This design was run with a modified .lib file in place of the original IHP SG13G2 PDK's. Gate delays, capacitances and power were changed (see the excerpt below), so these are not the results of the original IHP SG13G2. The PDK's .lef, .gds and wire RC files are unchanged.

## src/rtl/interdevice_tx_arbiter_pkg.sv

```systemverilog
// Shared types for the interdevice TX arbiter: flit layout, winner encoding and grant bit positions.
package interdevice_tx_arbiter_pkg;

  typedef struct packed {
    logic       is_ack;
    logic [3:0] vc;
    logic [7:0] dst_id;
    logic [7:0] seq;
  } flit_header_t;

  typedef struct packed {
    flit_header_t header;
    logic [31:0]  payload;
  } flit_t;

  typedef enum logic [1:0] {
    TX_SRC_NONE,
    TX_SRC_ACK,
    TX_SRC_RESEND,
    TX_SRC_DATA
  } tx_src_t;

  localparam int TX_NUM_SRC = 3;
  localparam int GNT_ACK    = 0;
  localparam int GNT_RESEND = 1;
  localparam int GNT_DATA   = 2;

endpackage

```

## src/rtl/tx_priority_select_comb.sv

```systemverilog
// Pure combinational winner select: ack > resend > data, unless the aging override hands the grant to data.
module tx_priority_select_comb
  import interdevice_tx_arbiter_pkg::*;
(
  input  logic                  i_ack_valid,
  input  logic                  i_resend_valid,
  input  logic                  i_data_valid,
  input  logic                  i_load,
  input  logic                  i_starve_hit,
  output logic [TX_NUM_SRC-1:0] o_grant,
  output tx_src_t               o_winner
);

  always_comb begin
    o_winner = TX_SRC_NONE;
    if (i_load) begin
      if (i_starve_hit && i_data_valid) begin
        o_winner = TX_SRC_DATA;
      end else if (i_ack_valid) begin
        o_winner = TX_SRC_ACK;
      end else if (i_resend_valid) begin
        o_winner = TX_SRC_RESEND;
      end else if (i_data_valid) begin
        o_winner = TX_SRC_DATA;
      end
    end
  end

  always_comb begin
    o_grant = '0;
    case (o_winner)
      TX_SRC_ACK:    o_grant[GNT_ACK]    = 1'b1;
      TX_SRC_RESEND: o_grant[GNT_RESEND] = 1'b1;
      TX_SRC_DATA:   o_grant[GNT_DATA]   = 1'b1;
      default:       o_grant = '0;
    endcase
  end

endmodule

```

## src/rtl/interdevice_tx_arbiter.sv

```systemverilog
// Merges ACK, resend and new data flits into one registered TX link slot with a starvation guard.
// Optional grant/override counters are built when TX_ARB_STATS_EN is defined.
module interdevice_tx_arbiter
  import interdevice_tx_arbiter_pkg::*;
#(
  parameter int STARVE_LIMIT = 8
) (
  input  logic  nocclk,
  input  logic  rst_n,
  input  flit_t ack_flit,
  input  logic  ack_flit_valid,
  output logic  ack_flit_ready,
  input  flit_t resend_flit,
  input  logic  resend_flit_valid,
  output logic  resend_flit_ready,
  input  flit_t data_flit,
  input  logic  data_flit_valid,
  output logic  data_flit_ready,
  input  logic  interdevice_tx_ready,
  output logic  interdevice_tx_valid,
  output flit_t interdevice_tx_flit,
  output logic  interdevice_tx_is_resend
`ifdef TX_ARB_STATS_EN
  ,
  output logic [31:0] stat_ack_grants,
  output logic [31:0] stat_resend_grants,
  output logic [31:0] stat_data_grants,
  output logic [31:0] stat_starve_overrides
`endif
);

  localparam int              CNT_W   = $clog2(STARVE_LIMIT + 1);
  localparam logic [CNT_W-1:0] LIMIT_C = CNT_W'(STARVE_LIMIT);

  // Handshake: x_ready is asserted only for the single winning valid source while the
  // output slot can load; a flit moves on any cycle where its valid and ready are both high.
  logic                  r_valid;
  flit_t                 r_flit;
  logic                  r_is_resend;
  logic [CNT_W-1:0]      r_starve_cnt;

  logic                  w_load;
  logic                  w_starve_hit;
  logic [TX_NUM_SRC-1:0] w_grant;
  tx_src_t               w_winner;
  flit_t                 w_win_flit;

  // Gating with rst_n keeps every ready low during reset.
  assign w_load       = rst_n && (!r_valid || interdevice_tx_ready);
  assign w_starve_hit = (r_starve_cnt == LIMIT_C);

  tx_priority_select_comb u_select (
    .i_ack_valid    (ack_flit_valid),
    .i_resend_valid (resend_flit_valid),
    .i_data_valid   (data_flit_valid),
    .i_load         (w_load),
    .i_starve_hit   (w_starve_hit),
    .o_grant        (w_grant),
    .o_winner       (w_winner)
  );

  always_comb begin
    w_win_flit = data_flit;
    case (w_winner)
      TX_SRC_ACK:    w_win_flit = ack_flit;
      TX_SRC_RESEND: w_win_flit = resend_flit;
      default:       w_win_flit = data_flit;
    endcase
  end

  assign ack_flit_ready    = w_grant[GNT_ACK];
  assign resend_flit_ready = w_grant[GNT_RESEND];
  assign data_flit_ready   = w_grant[GNT_DATA];

  always_ff @(posedge nocclk) begin
    if (!rst_n) begin
      r_valid      <= 1'b0;
      r_flit       <= '0;
      r_is_resend  <= 1'b0;
      r_starve_cnt <= '0;
    end else if (w_load) begin
      if (w_winner != TX_SRC_NONE) begin
        r_valid     <= 1'b1;
        r_flit      <= w_win_flit;
        r_is_resend <= (w_winner == TX_SRC_RESEND);
      end else begin
        r_valid <= 1'b0;
      end
      // Only lost arbitration ages data; backpressure cycles never reach here.
      if (!data_flit_valid || w_grant[GNT_DATA]) begin
        r_starve_cnt <= '0;
      end else if (!w_starve_hit) begin
        r_starve_cnt <= r_starve_cnt + 1'b1;
      end
    end
  end

  assign interdevice_tx_valid     = r_valid;
  assign interdevice_tx_flit      = r_flit;
  assign interdevice_tx_is_resend = r_is_resend;

`ifdef TX_ARB_STATS_EN
  logic [31:0] r_stat_ack;
  logic [31:0] r_stat_resend;
  logic [31:0] r_stat_data;
  logic [31:0] r_stat_override;
  logic        w_override;

  // Counts only grants the override actually changed, i.e. a higher-priority source lost.
  assign w_override = w_grant[GNT_DATA] && w_starve_hit && (ack_flit_valid || resend_flit_valid);

  always_ff @(posedge nocclk) begin
    if (!rst_n) begin
      r_stat_ack      <= '0;
      r_stat_resend   <= '0;
      r_stat_data     <= '0;
      r_stat_override <= '0;
    end else begin
      if (w_grant[GNT_ACK])    r_stat_ack      <= r_stat_ack + 32'd1;
      if (w_grant[GNT_RESEND]) r_stat_resend   <= r_stat_resend + 32'd1;
      if (w_grant[GNT_DATA])   r_stat_data     <= r_stat_data + 32'd1;
      if (w_override)          r_stat_override <= r_stat_override + 32'd1;
    end
  end

  assign stat_ack_grants       = r_stat_ack;
  assign stat_resend_grants    = r_stat_resend;
  assign stat_data_grants      = r_stat_data;
  assign stat_starve_overrides = r_stat_override;
`endif

endmodule

```

## config.mk

```make
export PLATFORM = ihp-sg13g2
export DESIGN_NAME = interdevice_tx_arbiter
export DESIGN_NICKNAME = d
export VERILOG_FILES = /design/src/rtl/interdevice_tx_arbiter_pkg.sv /design/src/rtl/tx_priority_select_comb.sv /design/src/rtl/interdevice_tx_arbiter.sv
export SDC_FILE = /design/constraint.sdc
export NUM_CORES = 1
export LEC_CHECK = 0
export ABC_AREA = 1
export BUFFER_PORTS_ARGS = -buffer_cell sg13g2_buf_2
export CORE_ASPECT_RATIO = 1.25
export CORE_MARGIN = 22
export CORE_UTILIZATION = 52
export CTS_CLUSTER_SIZE = 4
export DETAILED_ROUTE_END_ITERATION = 8
export LIB_FILES = /design/modified/sg13g2_stdcell_typ_1p20V_25C.lib
export PLACE_DENSITY = 0.91
export SLEW_MARGIN = 40
export SYNTH_ARGS = -nofsm -noshare
export SYNTH_HDL_FRONTEND = slang
export SYNTH_SLANG_ARGS = --single-unit
```

## constraint.sdc

```tcl
create_clock -name nocclk -period 3.9 [get_ports nocclk]
set_input_delay 0.39 -clock nocclk [delete_from_list [all_inputs] [get_ports nocclk]]
set_output_delay 0.39 -clock nocclk [all_outputs]
set_load 0.03 [all_outputs]
```

## ihp-sg13g2_excerpts/config.mk

```make
# Some lines of ihp-sg13g2/config.mk
# The design's config.mk overrides what is set with ?=.
export DONT_USE_CELLS += \
sg13g2_lgcp_1 \
sg13g2_sighold \
sg13g2_slgcp_1 \
sg13g2_dfrbp_2
export CORE_MARGIN ?= 17.5
export PLACE_DENSITY ?= 0.65
export MIN_ROUTING_LAYER    ?= Metal2
export MAX_ROUTING_LAYER    ?= Metal5
```

## ihp-sg13g2_excerpts/tech.lef

```lef
# Some lines of ihp-sg13g2/lef/sg13g2_tech.lef
LAYER Metal1
  TYPE ROUTING ;
  DIRECTION HORIZONTAL ;
  PITCH 0.42 ;
  WIDTH 0.16 ;
END Metal1
LAYER Metal2
  TYPE ROUTING ;
  DIRECTION VERTICAL ;
  PITCH 0.48 ;
  WIDTH 0.20 ;
END Metal2
LAYER Metal3
  TYPE ROUTING ;
  DIRECTION HORIZONTAL ;
  PITCH 0.42 ;
  WIDTH 0.20 ;
END Metal3
LAYER Metal4
  TYPE ROUTING ;
  DIRECTION VERTICAL ;
  PITCH 0.48 ;
  WIDTH 0.20 ;
END Metal4
LAYER Metal5
  TYPE ROUTING ;
  DIRECTION HORIZONTAL ;
  PITCH 0.42 ;
  WIDTH 0.20 ;
END Metal5
# Some lines of ihp-sg13g2/lef/sg13g2_stdcell.lef
SITE CoreSite
  CLASS CORE ;
  SIZE 0.48 BY 3.78 ;
END CoreSite
```

## ihp-sg13g2_excerpts/setRC.tcl

```tcl
# Some lines of ihp-sg13g2/setRC.tcl
# kohm/um and pF/um, for estimates until the routed wires are extracted.
set_layer_rc -layer Metal2 -resistance 2.53519E-03 -capacitance 1.69121E-04
set_layer_rc -layer Metal3 -resistance 1.54329E-03 -capacitance 1.82832E-04
set_layer_rc -layer Metal4 -resistance 6.31424E-04 -capacitance 1.66454E-04
set_layer_rc -layer Metal5 -resistance 6.84051E-04 -capacitance 8.57431E-05
set_wire_rc -signal -resistance 2.07259E-03 -capacitance 1.73072E-04
set_wire_rc -clock -resistance 2.48603E-03 -capacitance 1.44812E-04
```

## ihp-sg13g2_excerpts/modified/cells.lib

```liberty
/* Modified .lib (not the original IHP SG13G2 values) */
/* Excerpt of the modified library that the flow read. Cells: for some kinds of gate, the type with
   the most total area after synthesis (run 1). Some cells of the worst setup path after synthesis
   (run 1) are included. Some of that path's arcs have their delay table, with only the index points
   near the path's slews and loads. Where several tables fit an arc's edges, the slowest sets its
   delay; tables that set no delay on this path are left out. The other tables are samples, cut to
   their first index points. Other cells, attributes and tables are omitted. */
/* /design/modified/sg13g2_stdcell_typ_1p20V_25C.lib (modified) */
library (sg13g2_stdcell_typ_1p20V_25C) {
  delay_model : table_lookup;
  capacitive_load_unit (1,pf);
  leakage_power_unit : "1pW";
  time_unit : "1ns";
  voltage_unit : "1V";
  nom_voltage : 1.2;
  power_lut_template (POWER_7x7ds1) {
    variable_1 : input_transition_time;
    variable_2 : total_output_net_capacitance;
  }
  lu_table_template (TIMING_DELAY_7x7ds1) {
    variable_1 : input_net_transition;
    variable_2 : total_output_net_capacitance;
  }
  power_lut_template (passive_POWER_7x1ds1) {
    variable_1 : input_transition_time;
  }
  cell (sg13g2_a21oi_1) {
    area : 9.072;
    cell_leakage_power : 50.3699;
    pin (Y) {
      direction : "output";
      function : "!((A1*A2)+B1)";
      max_capacitance : 0.3;
      timing () {
        related_pin : "A1";
        timing_sense : negative_unate;
        timing_type : combinational;
        cell_rise (TIMING_DELAY_7x7ds1) {
          index_1 ("0.0186, 0.0966");
          index_2 ("0.001, 0.0234");
          values ( \
            "0.0572304, 0.218018", \
            "0.0886303, 0.257618" \
          );
        }
      }
    }
    pin (A1) {
      direction : "input";
      capacitance : 0.00250155;
    }
    pin (A2) {
      direction : "input";
      capacitance : 0.00253108;
    }
    pin (B1) {
      direction : "input";
      capacitance : 0.00238898;
    }
  }
  cell (sg13g2_buf_16) {
    area : 45.36;
    cell_leakage_power : 706.549;
    pin (X) {
      direction : "output";
      function : "A";
      max_capacitance : 4.8;
      timing () {
        related_pin : "A";
        timing_sense : positive_unate;
        timing_type : combinational;
        cell_rise (TIMING_DELAY_7x7ds1) {
          index_1 ("0.0186, 0.0966");
          index_2 ("0.001, 0.3744");
          values ( \
            "0.0632456, 0.146834", \
            "0.105779, 0.190717" \
          );
        }
      }
    }
    pin (A) {
      direction : "input";
      capacitance : 0.0194369;
    }
  }
  cell (sg13g2_dfrbpq_1) {
    area : 48.9888;
    cell_leakage_power : 367.572;
    pin (Q) {
      direction : "output";
      function : "IQ";
      max_capacitance : 0.3;
      timing () {
        related_pin : "CLK";
        timing_sense : non_unate;
        timing_type : rising_edge;
        cell_rise (TIMING_DELAY_7x7ds1) {
          index_1 ("0.0186, 0.0966, 0.174");
          index_2 ("0.001, 0.0234, 0.039");
          values ( \
            "0.212584, 0.301316, 0.360226", \
            "0.263681, 0.353195, 0.412262", \
            "0.298591, 0.38794, 0.446993" \
          );
        }
      }
    }
    pin (CLK) {
      direction : "input";
      capacitance : 0.0025758;
      internal_power () {
        rise_power (passive_POWER_7x1ds1) {
          index_1 ("0.0186, 0.0966");
          values ( \
            "0.0106049, 0.0102341" \
          );
        }
      }
    }
    pin (D) {
      direction : "input";
      capacitance : 0.00132025;
    }
    pin (RESET_B) {
      direction : "input";
      capacitance : 0.00473059;
    }
    ff (IQ,IQN) {
      clear : "RESET_B'";
      clocked_on : "CLK";
      next_state : "D";
    }
  }
  cell (sg13g2_inv_1) {
    area : 5.4432;
    cell_leakage_power : 29.6115;
    pin (Y) {
      direction : "output";
      function : "!(A)";
      max_capacitance : 0.3;
    }
    pin (A) {
      direction : "input";
      capacitance : 0.00283878;
    }
  }
  cell (sg13g2_inv_4) {
    area : 10.8864;
    pin (Y) {
      direction : "output";
      function : "!(A)";
      max_capacitance : 1.2;
      timing () {
        related_pin : "A";
        timing_sense : negative_unate;
        timing_type : combinational;
        cell_rise (TIMING_DELAY_7x7ds1) {
          index_1 ("0.0186, 0.0966");
          index_2 ("0.001, 0.0936");
          values ( \
            "0.0140364, 0.0709041", \
            "0.0260954, 0.106532" \
          );
        }
      }
    }
    pin (A) {
      direction : "input";
      capacitance : 0.0111089;
    }
  }
  cell (sg13g2_nand2_1) {
    area : 7.2576;
    cell_leakage_power : 71.4961;
    pin (Y) {
      direction : "output";
      function : "!(A*B)";
      max_capacitance : 0.3;
    }
    pin (A) {
      direction : "input";
      capacitance : 0.00308795;
    }
    pin (B) {
      direction : "input";
      capacitance : 0.00318659;
    }
  }
  cell (sg13g2_nand2_2) {
    area : 10.8864;
    pin (Y) {
      direction : "output";
      function : "!(A*B)";
      max_capacitance : 0.6;
      timing () {
        related_pin : "A";
        timing_sense : negative_unate;
        timing_type : combinational;
        cell_fall (TIMING_DELAY_7x7ds1) {
          index_1 ("0.0186, 0.0966, 0.174");
          index_2 ("0.001, 0.0468, 0.078");
          values ( \
            "0.0305349, 0.141336, 0.214484", \
            "0.0535306, 0.186874, 0.26091", \
            "0.0665053, 0.226427, 0.305006" \
          );
        }
      }
    }
    pin (A) {
      direction : "input";
      capacitance : 0.00598303;
    }
    pin (B) {
      direction : "input";
      capacitance : 0.00611305;
    }
  }
  cell (sg13g2_nor2_2) {
    area : 10.8864;
    pin (Y) {
      direction : "output";
      function : "!(A+B)";
      max_capacitance : 0.3;
      timing () {
        related_pin : "B";
        timing_sense : negative_unate;
        timing_type : combinational;
        cell_rise (TIMING_DELAY_7x7ds1) {
          index_1 ("0.0186, 0.0966, 0.174");
          index_2 ("0.0234, 0.039, 0.0648, 0.108");
          values ( \
            "0.0883923, 0.129028, 0.195587, 0.30668", \
            "0.118585, 0.160133, 0.227159, 0.338567", \
            "0.143836, 0.189058, 0.25793, 0.369675" \
          );
        }
      }
    }
    pin (A) {
      direction : "input";
      capacitance : 0.00499086;
    }
    pin (B) {
      direction : "input";
      capacitance : 0.00481972;
    }
  }
  cell (sg13g2_nor2b_1) {
    area : 9.072;
    cell_leakage_power : 71.6419;
    pin (Y) {
      direction : "output";
      function : "!(A+!B_N)";
      max_capacitance : 0.3;
      internal_power () {
        related_pin : "B_N";
        rise_power (POWER_7x7ds1) {
          index_1 ("0.0186, 0.0966");
          index_2 ("0.001, 0.0234");
          values ( \
            "0.00519535, 0.00539451", \
            "0.00507672, 0.00533164" \
          );
        }
      }
    }
    pin (A) {
      direction : "input";
      capacitance : 0.00251419;
    }
    pin (B_N) {
      direction : "input";
      capacitance : 0.0019487;
    }
  }
  cell (sg13g2_o21ai_1) {
    area : 9.072;
    cell_leakage_power : 68.3856;
    pin (Y) {
      direction : "output";
      function : "!((A1+A2)*B1)";
      max_capacitance : 0.3;
      timing () {
        related_pin : "B1";
        timing_sense : negative_unate;
        timing_type : combinational;
        when : "(!A1 * A2)";
        cell_fall (TIMING_DELAY_7x7ds1) {
          index_1 ("0.0186, 0.0966");
          index_2 ("0.001, 0.0234, 0.039");
          values ( \
            "0.0238154, 0.0978284, 0.147954", \
            "0.0400286, 0.128626, 0.179506" \
          );
        }
      }
      internal_power () {
        related_pin : "B1";
        rise_power (POWER_7x7ds1) {
          index_1 ("0.0186, 0.0966, 0.174");
          index_2 ("0.001, 0.0234, 0.039");
          values ( \
            "0.00208863, 0.002722, 0.0027126", \
            "0.00189948, 0.00243091, 0.00247898", \
            "0.00208235, 0.00225251, 0.00242068" \
          );
        }
      }
    }
    pin (A1) {
      direction : "input";
      capacitance : 0.00273096;
    }
    pin (A2) {
      direction : "input";
      capacitance : 0.00270589;
    }
    pin (B1) {
      direction : "input";
      capacitance : 0.0025998;
    }
  }
  cell (sg13g2_tiehi) {
    area : 7.2576;
    cell_leakage_power : 49.3562;
    pin (L_HI) {
      direction : "output";
      function : "1";
    }
  }
  cell (sg13g2_xnor2_1) {
    area : 14.5152;
    cell_leakage_power : 157.761;
    pin (Y) {
      direction : "output";
      function : "!(A^B)";
      max_capacitance : 0.3;
      timing () {
        related_pin : "A";
        timing_sense : non_unate;
        timing_type : combinational;
        cell_rise (TIMING_DELAY_7x7ds1) {
          index_1 ("0.0186, 0.0966");
          index_2 ("0.001, 0.0234, 0.039");
          values ( \
            "0.0652753, 0.223698, 0.331616", \
            "0.0983254, 0.2623, 0.370655" \
          );
        }
      }
    }
    pin (A) {
      direction : "input";
      capacitance : 0.00635262;
    }
    pin (B) {
      direction : "input";
      capacitance : 0.00574979;
    }
  }
}
```

Results with the modified .lib:
== After elaboration in Yosys (flattened, before gate mapping) ==
Index checks and enable logic that the tools add are counted.

* Mux-type cells: 12
* $add $sub $neg: 1
* Reduce and logical (&&, ||, !) cells: 9
* Equality and inequality tests: 5

{| class="wikitable"
|+ Operator list
! cell !! number
|-
| $pmux W53 S2 || 1
|-
| $mux W2 || 5
|-
| $mux W4 || 2
|-
| $add A4 B1 Y4 const B || 1
|-
| $eq A2 B2 Y1 const B || 2
|-
| $eq A4 B4 Y1 const B || 1
|-
| $mux W1 || 4
|-
| $reduce_and A2 Y1 || 2
|-
| $eq A2 B1 Y1 const B || 1
|-
| $logic_and A1 B1 Y1 || 2
|-
| $logic_not A1 Y1 || 2
|-
| $logic_or A1 B1 Y1 || 2
|-
| $ne A2 B2 Y1 const B || 1
|-
| $reduce_bool A2 Y1 || 1
|}

* Flip-flop bits (word level): 59
* Output and inout bits: 58

== Logic depth before layout (Yosys ltp) ==
Gate-level depths: netlist (run 1).

* Depth after elaboration: 10
* Mapped depth: 14
* Depth with buffers taken out: 11

== By module ==
From an unflattened synthesis (run 1), not the netlist that was laid out.

* Cells, all modules: 548
* Area, all modules: 7317.5 sq um

{| class="wikitable"
|+ Modules (own cells, without submodules)
! module !! cells an instance !! area an instance (sq um) !! seq. area each (sq um) !! instances
|-
| interdevice_tx_arbiter || 533 || 7199.5 || 2890.3 || 1
|-
| tx_priority_select_comb || 15 || 117.9 || 0.0 || 1
|}

== Worst setup path before layout (run 1) ==
OpenSTA, ideal clock, no wires.

* Path kind: input to register
* From: in interdevice_tx_ready
* To: reg r_flit, in the netlist interdevice_tx_flit[4]
* Library setup time: 0.160 ns
* Stages on the path: 14
* Slack: 2.428 ns
* Data arrival time: 1.312 ns
* Path buffers: 3
* Path through: inv_2 > nand2_2 > nand2_2 > inv_2 > o21ai_1 > buf_8 > nor2_2 > nor2_2 > inv_4 > buf_16 > buf_16 > nor2b_1 > nor2_1 > nor2b_2

* Cells in the longest elaborated chain, start to end: 5

{| class="wikitable"
|+ RTL lines
! element !! RTL line !! source
|-
| start, declared || interdevice_tx_arbiter.sv:19 || <nowiki>input logic interdevice_tx_ready,</nowiki>
|-
| $logic_or A1 B1 Y1 * || interdevice_tx_arbiter.sv:49 || <nowiki>assign w_load = rst_n && (!r_valid || interdevice_tx_ready);</nowiki>
|-
| $logic_and A1 B1 Y1 * || interdevice_tx_arbiter.sv:49 ||
|-
| $mux W2 || tx_priority_select_comb.sv:16 || <nowiki>if (i_load) begin</nowiki>
|-
| $eq A2 B2 Y1 (tied with other cells) || interdevice_tx_arbiter.sv:64 || <nowiki>case (w_winner)</nowiki>
|-
| $pmux W53 S2 or $reduce_and A2 Y1 (tied branches) || - ||
|-
| end signal, assigned || interdevice_tx_arbiter.sv:84 || <nowiki>r_flit <= w_win_flit;</nowiki>
|-
| end, declared || interdevice_tx_arbiter.sv:38 || <nowiki>flit_t r_flit;</nowiki>
|}

Every way passes the cells marked *; elsewhere a longest branch is shown, timed or not.
A chain may end at the register's enable or synchronous reset.

== Worst setup path in the final report (run 1) ==
* From: reg r_valid (netlist: interdevice_tx_valid)
* To: reg r_flit, in the netlist interdevice_tx_flit[37]

* Cells in the longest elaborated chain, start to end: 6

{| class="wikitable"
|+ RTL lines
! element !! RTL line !! source
|-
| start, declared || interdevice_tx_arbiter.sv:37 || <nowiki>logic r_valid;</nowiki>
|-
| start signal, assigned || interdevice_tx_arbiter.sv:77 || <nowiki>r_valid <= 1'b0;</nowiki>
|-
| start signal, assigned || interdevice_tx_arbiter.sv:83 || <nowiki>r_valid <= 1'b1;</nowiki>
|-
| start signal, assigned || interdevice_tx_arbiter.sv:87 || <nowiki>r_valid <= 1'b0;</nowiki>
|-
| $logic_not A1 Y1 * || interdevice_tx_arbiter.sv:49 ||
|-
| $logic_or A1 B1 Y1 * || interdevice_tx_arbiter.sv:49 ||
|-
| $logic_and A1 B1 Y1 * || interdevice_tx_arbiter.sv:49 ||
|-
| $mux W2 || tx_priority_select_comb.sv:16 ||
|-
| $eq A2 B2 Y1 (tied with other cells) || interdevice_tx_arbiter.sv:64 ||
|-
| $pmux W53 S2 or $reduce_and A2 Y1 (tied branches) || - ||
|}

Marks and branches as above.

== The excerpt's cells in the synthesized netlist (run 1) ==
{| class="wikitable"
|+ Cells by type
! cell type !! number !! area of all instances (sq um)
|-
| dfrbpq_1 || 59 || 2890.3
|-
| o21ai_1 || 105 || 952.6
|-
| nor2b_1 || 88 || 798.3
|-
| inv_1 || 117 || 636.9
|-
| a21oi_1 || 56 || 508.0
|-
| buf_16 || 3 || 136.1
|-
| nand2_1 || 16 || 116.1
|-
| nor2_2 || 4 || 43.5
|-
| nand2_2 || 3 || 32.7
|-
| xnor2_1 || 1 || 14.5
|-
| inv_4 || 1 || 10.9
|-
| tiehi || 1 || 7.3
|-
| types not in the excerpt (11) || 130 || 1132.2
|-
| all cells || 584 || 7279.4
|}

== Cell delays on the worst setup path before layout (run 1) ==
OpenSTA, ideal clock, no wires.

* Path kind: input to register
* Arrival at the input port: 0.3900 ns

{| class="wikitable"
|+ Arcs
! cell type !! timing arc !! edges !! input transition (ns) !! load (pF) !! cell delay (ns) !! output arrival (ns)
|-
| inv_2 || A -> Y || rise -> fall || 0.0000 || 0.0059 || 0.0154 || 0.4054
|-
| nand2_2 || A -> Y || fall -> rise || 0.0102 || 0.0140 || 0.0402 || 0.4456
|-
| nand2_2 || A -> Y || rise -> fall || 0.0726 || 0.0160 || 0.0878 || 0.5334
|-
| inv_2 || A -> Y || fall -> rise || 0.0737 || 0.0106 || 0.0394 || 0.5728
|-
| o21ai_1 || B1 -> Y || rise -> fall || 0.0325 || 0.0096 || 0.0561 || 0.6289
|-
| buf_8 || A -> X || fall -> fall || 0.0629 || 0.0224 || 0.1037 || 0.7326
|-
| nor2_2 || B -> Y || fall -> rise || 0.0288 || 0.0472 || 0.1543 || 0.8869
|-
| nor2_2 || B -> Y || rise -> fall || 0.1865 || 0.0261 || 0.1077 || 0.9946
|-
| inv_4 || A -> Y || fall -> rise || 0.0741 || 0.0286 || 0.0445 || 1.0391
|-
| buf_16 || A -> X || rise -> rise || 0.0382 || 0.0602 || 0.0872 || 1.1264
|-
| buf_16 || A -> X || rise -> rise || 0.0335 || 0.0477 || 0.0819 || 1.2082
|-
| nor2b_1 || A -> Y || rise -> fall || 0.0299 || 0.0024 || 0.0254 || 1.2336
|-
| nor2_1 || B -> Y || fall -> rise || 0.0193 || 0.0050 || 0.0528 || 1.2864
|-
| nor2b_2 || A -> Y || rise -> fall || 0.0537 || 0.0013 || 0.0260 || 1.3124
|}

* Data arrival time: 1.3124 ns
* Data required time: 3.7405 ns
* Slack: 2.4280 ns

Results with the modified .lib:
==> impl_metrics.toml, run 1 <==
[status]
violations = "max-fanout violations"
status = "complete, but fails checks"

[routing]
metal3_wirelength_um = 8100
wirelength_um = 21200
wl_metal2_um = 11900
dr.pass1.iters = 5
routed-via-count = 4663
ant_nets = 0
route.metal4.wl_um = 1140
drt-initial-drc-count = 297
routedWlPerCell_um = 23.6
drt-vias-per-instance = 5.20
drc = 0

[critical_path]
start_kind = "flip-flop"
crit_top_cell = "buf_1"
cp-endpoint = "interdevice_tx_flit[37]"
r2r_slack_ns = 1.76
regToRegStartpoint = "interdevice_tx_valid"
critPathMaxStageDelay_ns = 0.43
cp_max_fo = 8
reg2reg_depth = 12
crit_path_start = "interdevice_tx_valid"
critPathCaptureType = "flip-flop"
crit_chain = "nand2_2 > nand2_2 > nor4_1 > nor2_2 > inv_4 > buf_1 > buf_1 > buf_1 > buf_1 > nor2b_1 > nor2_1 > nor2b_1"
crit_arrival_ns = 2.38
critPathRequiredTime_ns = 4.15
setup.worst_path.class = "reg -> reg"
r2r-end = "interdevice_tx_flit[37]"
worst_path_max_delay_cell = "nor4_1"

[final_layout]
insertedDiodeCount = 0
instances_no_fill = 896
postLayoutCellArea_mm2 = 0.0100
synthToLayoutAreaGrowth_pct = 37.9
nNetsFinal = 1058
drive_gt1_frac = 0.302

[timing]
post-route-period-util = 0.548
tightest_slew_ns = 0.499
period_needed_ns = 2.14
max_freq_ghz = 0.468
drv_fanout = 1
relSlewSlack = 0.801
maxSlewViolCount = 0
finalHoldViolCount = 0
hold_ws_ns = 0.183
final-setup-viol-count = 0
fin_setup_tns_ns = 0
fin_skew_ns = 0.00431
rsz0062_at_grt = "no"

[global_route]
grt_pass1_wl_um = 31300
antenna_found_initial = 0
grt_pass1_vias = 4456
grt_usage = 0.108
grt_max_degree = 17
overflow = 0

[logic_synthesis]
ys_ff_latch = 59
yosysMostFrequentCell = "inv_1"
yosys-top-cells-area = "dfrbpq_1, o21ai_1, nor2b_1"
syn_avg_cell_area_um2 = 12.5
netlist_instances = 584
ys_warn_count = 1
ys.flop_type = "dfrbpq_1"
yosys.area.top_type_share = 0.397
yosysTopAreaCell = "dfrbpq_1"
seq_area_frac_synth = 0.397
synth_common_cells = "inv_1, o21ai_1, nor2b_1"
syn_area_mm2 = 0.00728
synth_cell_types = 23

[placement]
placed_cells = 874
gp_congestion = 0.611
port_buffers = 222
dp_hpwl_um = 18100
placed_area_mm2 = 0.00962

[floorplanning]
start_util = 0.536
fp-row-count = 34
die_x_um = 150
io_pins = 223
dieArea_mm2 = 0.0264
die_h_um = 176
tap_cells = 0
core_mm2 = 0.0136

[clock_tree]
cts_tree = "done"
clk_path_buf_depth = 2
cts_root_buf = "buf_4"
cts.sinks = 59
cts_max_level = 4
cts_buffers = 17
cts_resized = 0
cts_setup_buffers = 0
hold_buffers = 0
clk_pin_slew_worst_paths_ns = 0.04
insertion_delay_ns = 0.40

[power]
finalPower_w = 0.00181
ir_drop_mv = 2.18
leakage_nw = 200
p_per_area_mw_per_mm2 = 181

[flow_run]
maxCapViolations = 0

[min_path]
whs_path_depth = 3
hold_path.class = "in -> reg"
[metrics by stage]
| step | worst slack, ns | util |
|---|---|---|
| after global placement | 1.74 | 0.709 |
| after detailed placement | 1.62 | 0.709 |
| final | 1.76 | 0.740 |
| after floorplan | 2.43 | - |
| after global routing | 1.57 | 0.740 |
| after CTS | 1.79 | 0.740 |
[state kept, by name (all words and copies together), names as in the netlist]
| register | flops |
|---|---|
| interdevice_tx_valid | 1 |
| interdevice_tx_is_resend | 1 |
| r_starve_cnt | 4 |
| interdevice_tx_flit | 53 |
[where the power goes]
part           internal [W]  switching, W  total (W)
Combinational      0.000180      0.000189   0.000369
Sequential         0.000847     0.0000177   0.000864
Clock              0.000399      0.000179   0.000579
[worst min path at each step]
stage,slack [ns],end,from
floorplan,0.37,r_starve_cnt[0],r_starve_cnt[0]
global placement,0.40,r_starve_cnt[0],r_starve_cnt[0]
detailed placement,0.40,interdevice_tx_is_resend,interdevice_tx_is_resend
CTS,0.17,r_starve_cnt[2],rst_n
global route,0.16,r_starve_cnt[2],rst_n
finish,0.18,r_starve_cnt[2],rst_n
[metal layers]
metal	up-vias	global-route usage	share of wire
Metal4	0	0.00368	0.054
Metal3	194	0.140	0.38
Metal2	2077	0.310	0.56
Metal5	-	0	0
Metal1	2392	-	-
[critical path: cells and delay by family (launching register included)]
| family | cells | cell delay (ns) |
|---|---|---|
| flip-flops | 1 | 0.26 |
| buffers and inverters | 5 | 0.76 |
| AND/OR/NAND/NOR | 7 | 0.97 |
[final cells by class]
type                       instances  area, um2
fill                             683       3530
timing repair buffer             267       2340
tie                               59        428
clock buffer                      17        392
multi-input combinational        368       3290
clock inverter                     5       27.2
sequential                        59       2890
inverter                         121        670
[logic make-up (layout without fill, tap and decap cells)]
kind of cell / Yosys count / in the layout / share of synthesized area
xor gates and xnor gates: 1 / 1 / 0.00199
and+or+nand+nor: 206 / 206 / 0.250
other: 1 / 59 / 0.000997
DFF: 59 / 59 / 0.397
AOI/OAI and AO/OA: 161 / 161 / 0.201
buffers and inverters: 156 / 410 / 0.150
[layout by cell type, fill, tap and decap left out, drive strengths merged]
cell type / n
buf: 284
inv: 126
nor2b: 109
o21ai: 105
nor2: 67
dfrbpq: 59
tiehi: 59
a21oi: 56
nand2: 19
nor3: 7
nand2b: 2
nor4: 1
nand3: 1
xnor2: 1
(Power assumes the default switching activity.)
==> inputs of run 2 (changes only) <==
--- a/config.mk
+++ b/config.mk
@@ -5,15 +5,15 @@
 export SDC_FILE = /design/constraint.sdc
 export NUM_CORES = 1
 export LEC_CHECK = 0
-export ABC_AREA = 1
+export ABC_AREA = 0
 export BUFFER_PORTS_ARGS = -buffer_cell sg13g2_buf_2
 export CORE_ASPECT_RATIO = 1.25
 export CORE_MARGIN = 22
-export CORE_UTILIZATION = 52
+export CORE_UTILIZATION = 51
 export CTS_CLUSTER_SIZE = 4
 export DETAILED_ROUTE_END_ITERATION = 8
 export LIB_FILES = /design/modified/sg13g2_stdcell_typ_1p20V_25C.lib
-export PLACE_DENSITY = 0.91
+export PLACE_DENSITY = 0.86
 export SLEW_MARGIN = 40
 export SYNTH_ARGS = -nofsm -noshare
 export SYNTH_HDL_FRONTEND = slang
==> constraint.sdc (replaced) <==
create_clock -name nocclk -period 2 [get_ports nocclk]
set_input_delay 0.2 -clock nocclk [delete_from_list [all_inputs] [get_ports nocclk]]
set_output_delay 0.2 -clock nocclk [all_outputs]
set_load 0.03 [all_outputs]
Results with the modified .lib:
==> impl_metrics.toml, run 2 <==
[status]
status = "complete, but fails checks"
violations = "max-fanout violations"

[floorplanning]
io_pins = 223
start_util = 0.523
fp-row-count = 37
core_mm2 = 0.0160
die_h_um = 187
die_x_um = 159
tap_cells = 0
dieArea_mm2 = 0.0297

[global_route]
grt_max_degree = 17
grt_usage = 0.125
grt_pass1_vias = 5818
antenna_found_initial = 0
grt_pass1_wl_um = 41200
overflow = 0

[timing]
tightest_slew_ns = 0.315
maxSlewViolCount = 0
drv_fanout = 1
finalHoldViolCount = 0
fin_skew_ns = 0.00832
post-route-period-util = 0.873
setup_slack_ns = 0.254
final-setup-viol-count = 0
hold_ws_ns = 0.0682
period_needed_ns = 1.75
rsz0062_at_grt = "no"
fin_setup_tns_ns = 0
relSlewSlack = 0.875
max_freq_ghz = 0.573

[critical_path]
worst_path_max_delay_cell = "dfrbpq_1"
critPathCaptureType = "output port"
crit_family = "simple AND/OR/NAND/NOR gates"
setup.worst_path.class = "reg -> out"
critPathRequiredTime_ns = 1.80
cp_max_fo = 8
critPathMaxStageDelay_ns = 0.31
cp_num_buf_inv = 3
crit_path_start = "r_starve_cnt[0]"
start_kind = "flip-flop"
crit_arrival_ns = 1.55
crit_chain = "nor2_2 > nand3_1 > buf_1 > nand4_1 > inv_1 > buf_2"
r2r_slack_ns = 0.39
r2r-end = "interdevice_tx_flit[6]"
regToRegStartpoint = "r_starve_cnt[2]"
reg2reg_depth = 7

[logic_synthesis]
syn_avg_cell_area_um2 = 12.9
syn_area_mm2 = 0.00836
ys_ff_latch = 59
yosys-top-cells-area = "dfrbpq_1, nand3_1, nand2_1"
ys_warn_count = 1
synth_cell_types = 24
seq_area_frac_synth = 0.346
yosysTopAreaCell = "dfrbpq_1"
netlist_instances = 650
yosysMostFrequentCell = "nand2_1"
ys.flop_type = "dfrbpq_1"
yosys.area.top_type_share = 0.346
synth_common_cells = "nand2_1, nand3_1, dfrbpq_1"

[clock_tree]
cts_tree = "done"
cts_buffers = 17
clk_path_buf_depth = 2
cts_root_buf = "buf_8"
clk_pin_slew_worst_paths_ns = 0.03
cts_resized = 0
hold_buffers = 0
cts_setup_buffers = 0
insertion_delay_ns = 0.36
cts_max_level = 4
cts.sinks = 59

[final_layout]
drive_gt1_frac = 0.251
final_common_cell = "buf_2"
largest_reg_flops = 53
fillers = 768
nNetsFinal = 1156
mostFrequentLayoutCells = "buf_2, nand2_1, buf_1"
synthToLayoutAreaGrowth_pct = 40.5
insertedDiodeCount = 0

[min_path]
hp-start = "rst_n"
hold_end = "r_starve_cnt[3]"
whs_path_depth = 3
hold_path.class = "in -> reg"

[power]
p_switching_w = 0.000941
leakage_nw = 259
p_per_area_mw_per_mm2 = 381
pwr-share-seq = 0.374
switching_share = 0.210
intPower_w = 0.00354
ir_drop_mv = 6.75
pwr-share-comb = 0.173
clockPowerShare = 0.453
finalPower_w = 0.00448

[routing]
dr.pass1.iters = 6
drt-vias-per-instance = 6.17
routedWlPerCell_um = 27.7
wirelength_um = 27600
ant_nets = 0
drt-initial-drc-count = 494
routed-via-count = 6133
drc = 0

[placement]
gp_congestion = 0.629
dp_hpwl_um = 22900
pre_cts_ws_ns = 0.402
port_buffers = 222

[flow_run]
maxCapViolations = 0
[run 2: cell count changes after synthesis, moves of 52 or more]
cell	previous run	this run
nand4_1	0	55
nand2_1	16	110
nand3_1	1	107
and3_1	0	54
nand2b_1	2	54
inv_1	117	3
nor2b_1	88	2
nor2_1	63	7
[run 2: power groups by stage]
stage	Sequential [W]	Combinational [W]	Clock [W]
after floorplan	0.00177	0.000341	0
after global placement	0.00168	0.000742	0
after detailed placement	0.00169	0.000764	0
after CTS	0.00167	0.000771	0.00204
after global routing	0.00168	0.000834	0.00211
final	0.00167	0.000777	0.00203
[run 2: worst max-delay path by stage]
stage,endpoint,slack (ns),cells after the start
finish,resend_flit_ready,0.25,6
global route,resend_flit_ready,0.09,6
detailed placement,interdevice_tx_flit[1],0.40,8
floorplan,data_flit_ready,0.69,7
CTS,resend_flit_ready,0.24,6
global placement,interdevice_tx_flit[7],0.48,8
[run 2: per-stage QoR]
stage	utilization	cells	instance area [um2]
finish	0.736	994	11800
global route	0.736	994	11800
CTS	0.736	994	11800
detailed placement	0.687	972	11000
global placement	0.687	972	11000
floorplan	-	708	8780
[run 2: cell families after synthesis]
kind of cell / Yosys count / share of synthesized area
AND/OR/NAND/NOR: 396 / 0.441
AO/OA/AOI/OAI: 119 / 0.130
buffers and inverters: 75 / 0.0822
flip-flops: 59 / 0.346
other: 1 / 0.000868
[run 2: routing by layer]
metal   GRT usage  vias to the layer above  wire length (um)
Metal5          0                        -                 4
Metal2      0.341                     2783             14000
Metal3      0.172                      374             11200
Metal1          -                     2974                 -
Metal4     0.0111                        2              2320
[run 2: worst register-to-register path, stage delays in order (launching register included)]
cell and delay [ns]:
dfrbpq_1 0.29, nor2b_2 0.14, buf_1 0.21, buf_1 0.15, buf_1 0.21, nand4_1 0.21
and3_1 0.15, a21oi_1 0.08
[run 2: final cells by class]
class | instances | area (um2) | area share
Multi-Input combinational cell | 515 | 4780 | 0.407
Sequential cell | 59 | 2890 | 0.246
Timing Repair Buffer | 336 | 2860 | 0.244
Clock buffer | 17 | 749 | 0.0638
Tie cell | 59 | 428 | 0.0364
Clock inverter | 5 | 27.2 | 0.00232
Inverter | 3 | 16.3 | 0.00139
==> inputs of run 3 (changes only) <==
--- a/config.mk
+++ b/config.mk
@@ -7,7 +7,6 @@
 export LEC_CHECK = 0
 export ABC_AREA = 0
 export BUFFER_PORTS_ARGS = -buffer_cell sg13g2_buf_2
-export CORE_ASPECT_RATIO = 1.25
 export CORE_MARGIN = 22
 export CORE_UTILIZATION = 51
 export CTS_CLUSTER_SIZE = 4
Results with the modified .lib:
==> impl_metrics.toml, run 3 (synthesis gave the netlist of run 2 again) <==
[status]
status = "complete, but fails checks"
violations = "max-fanout violations"

[clock_tree]
hold_buffers = 0
cts.sinks = 59
cts_tree = "done"
cts_max_level = 4
cts_root_buf = "buf_4"
insertion_delay_ns = 0.40
cts_setup_buffers = 0
cts_buffers = 17
clk_pin_slew_worst_paths_ns = 0.04
clk_path_buf_depth = 2
cts_resized = 0

[global_route]
grt_max_degree = 17
grt_usage = 0.122
grt_pass1_vias = 5966
antenna_found_initial = 0
grt_pass1_wl_um = 40200
overflow = 0

[routing]
ant_nets = 0
wirelength_um = 26800
dr.pass1.iters = 4
drt-vias-per-instance = 5.98
drc = 0
routed-via-count = 5925
routedWlPerCell_um = 27.1
drt-initial-drc-count = 494

[timing]
maxSlewViolCount = 0
fin_setup_tns_ns = 0
final-setup-viol-count = 0
fin_skew_ns = 0.00391
drv_fanout = 1
post-route-period-util = 0.929
tightest_slew_ns = 0.286
relSlewSlack = 0.886
max_freq_ghz = 0.538
finalHoldViolCount = 0
rsz0062_at_grt = "no"
period_needed_ns = 1.86

[power]
pwr-share-comb = 0.216
intPower_w = 0.00278
clockPowerShare = 0.319
leakage_nw = 265
switching_share = 0.226
p_per_area_mw_per_mm2 = 316
finalPower_w = 0.00359
p_switching_w = 0.000811
pwr-share-seq = 0.466
ir_drop_mv = 7.88

[placement]
port_buffers = 222
placed_cells = 968
dp_hpwl_um = 22500
gp_congestion = 0.606

[final_layout]
largest_reg_flops = 53
final_common_cell = "buf_2"
instances_no_fill = 990
synthToLayoutAreaGrowth_pct = 35.9
mostFrequentLayoutCells = "buf_2, nand2_1, nand3_1"
fillers = 846
utilization = 0.713
multi_input_area_mm2 = 0.00478
regArea_mm2 = 0.00289
drive_gt1_frac = 0.253
nNetsFinal = 1152
insertedDiodeCount = 0

[floorplanning]
dieArea_mm2 = 0.0296
tap_cells = 0
io_pins = 223
start_util = 0.525
fp-row-count = 33
die_x_um = 172
core_mm2 = 0.0159
die_h_um = 172

[critical_path]
reg2reg_depth = 6
r2r-end = "interdevice_tx_flit[47]"
setup.worst_path.class = "reg -> out"
regToRegStartpoint = "r_starve_cnt[0]"
r2r_slack_ns = 0.43
critPathCaptureType = "output port"
cp_max_fo = 8
start_kind = "flip-flop"
critPathRequiredTime_ns = 1.80
crit_arrival_ns = 1.66

[flow_run]
maxCapViolations = 0

[min_path]
hold_end = "r_starve_cnt[2]"
whs_path_depth = 3
hold_path.class = "in -> reg"
hp-start = "rst_n"
## run 3: cell count changes in the layout (fill, tap and decap cells not counted)
cell	delta
buf_16	-16
buf_8	+15
buf_2	+2
buf_1	-5
## run 3: final cells by class
cell class	count	share of cell area
multi-input cells	515	0.420
clock buffers	17	0.0345
repair buffers	332	0.249
clock inverters	5	0.00240
flip-flops and latches	59	0.254
tie cells	59	0.0377
inverters	3	0.00144
## run 3: power by group through the flow
stage	registers [W]	clock network (W)	logic, W
floorplan	0.00177	0	0.000341
detailed placement	0.00169	0	0.000762
global route	0.00168	0.00121	0.000831
finish	0.00167	0.00114	0.000774
global placement	0.00168	0	0.000741
CTS	0.00167	0.00116	0.000766
## run 3: how the worst max path moves through the flow
stage | from | endpoint | slack [ns] | cells past startpoint
after floorplan | r_starve_cnt[0] | data_flit_ready | 0.69 | 7
after global placement | ack_flit_valid | interdevice_tx_flit[31] | 0.49 | 8
after detailed placement | ack_flit_valid | interdevice_tx_flit[47] | 0.43 | 8
after CTS | r_starve_cnt[0] | resend_flit_ready | 0.15 | 6
after global routing | r_starve_cnt[0] | resend_flit_ready | 0.002 | 6
final | r_starve_cnt[0] | resend_flit_ready | 0.14 | 6
## run 3: metrics by stage
step	setup WS (ns)	area (um2)	hold WS, ns
2_1_floorplan	0.691	8780	0.338
3_3_place_gp	0.491	10900	0.377
3_5_place_dp	0.434	10900	0.380
4_1_cts	0.151	11400	0.0449
5_1_grt	0.00166	11400	0.0517
6_report	0.142	11400	0.0597
## run 3: critical path: stages (launching register included)
cell and delay [ns]:
dfrbpq_1 0.31, nor2_2 0.13, nand3_1 0.10, buf_1 0.24, nand4_1 0.28, inv_1 0.06
buf_2 0.14
## run 3: per-layer routing
layer   vias to the layer above  global-route usage  wire (um)
Metal1                     2967                   -          -
Metal2                     2674               0.303      12500
Metal3                      282               0.196      12600
Metal4                        2            0.000786       1670
Metal5                        -                   0          3
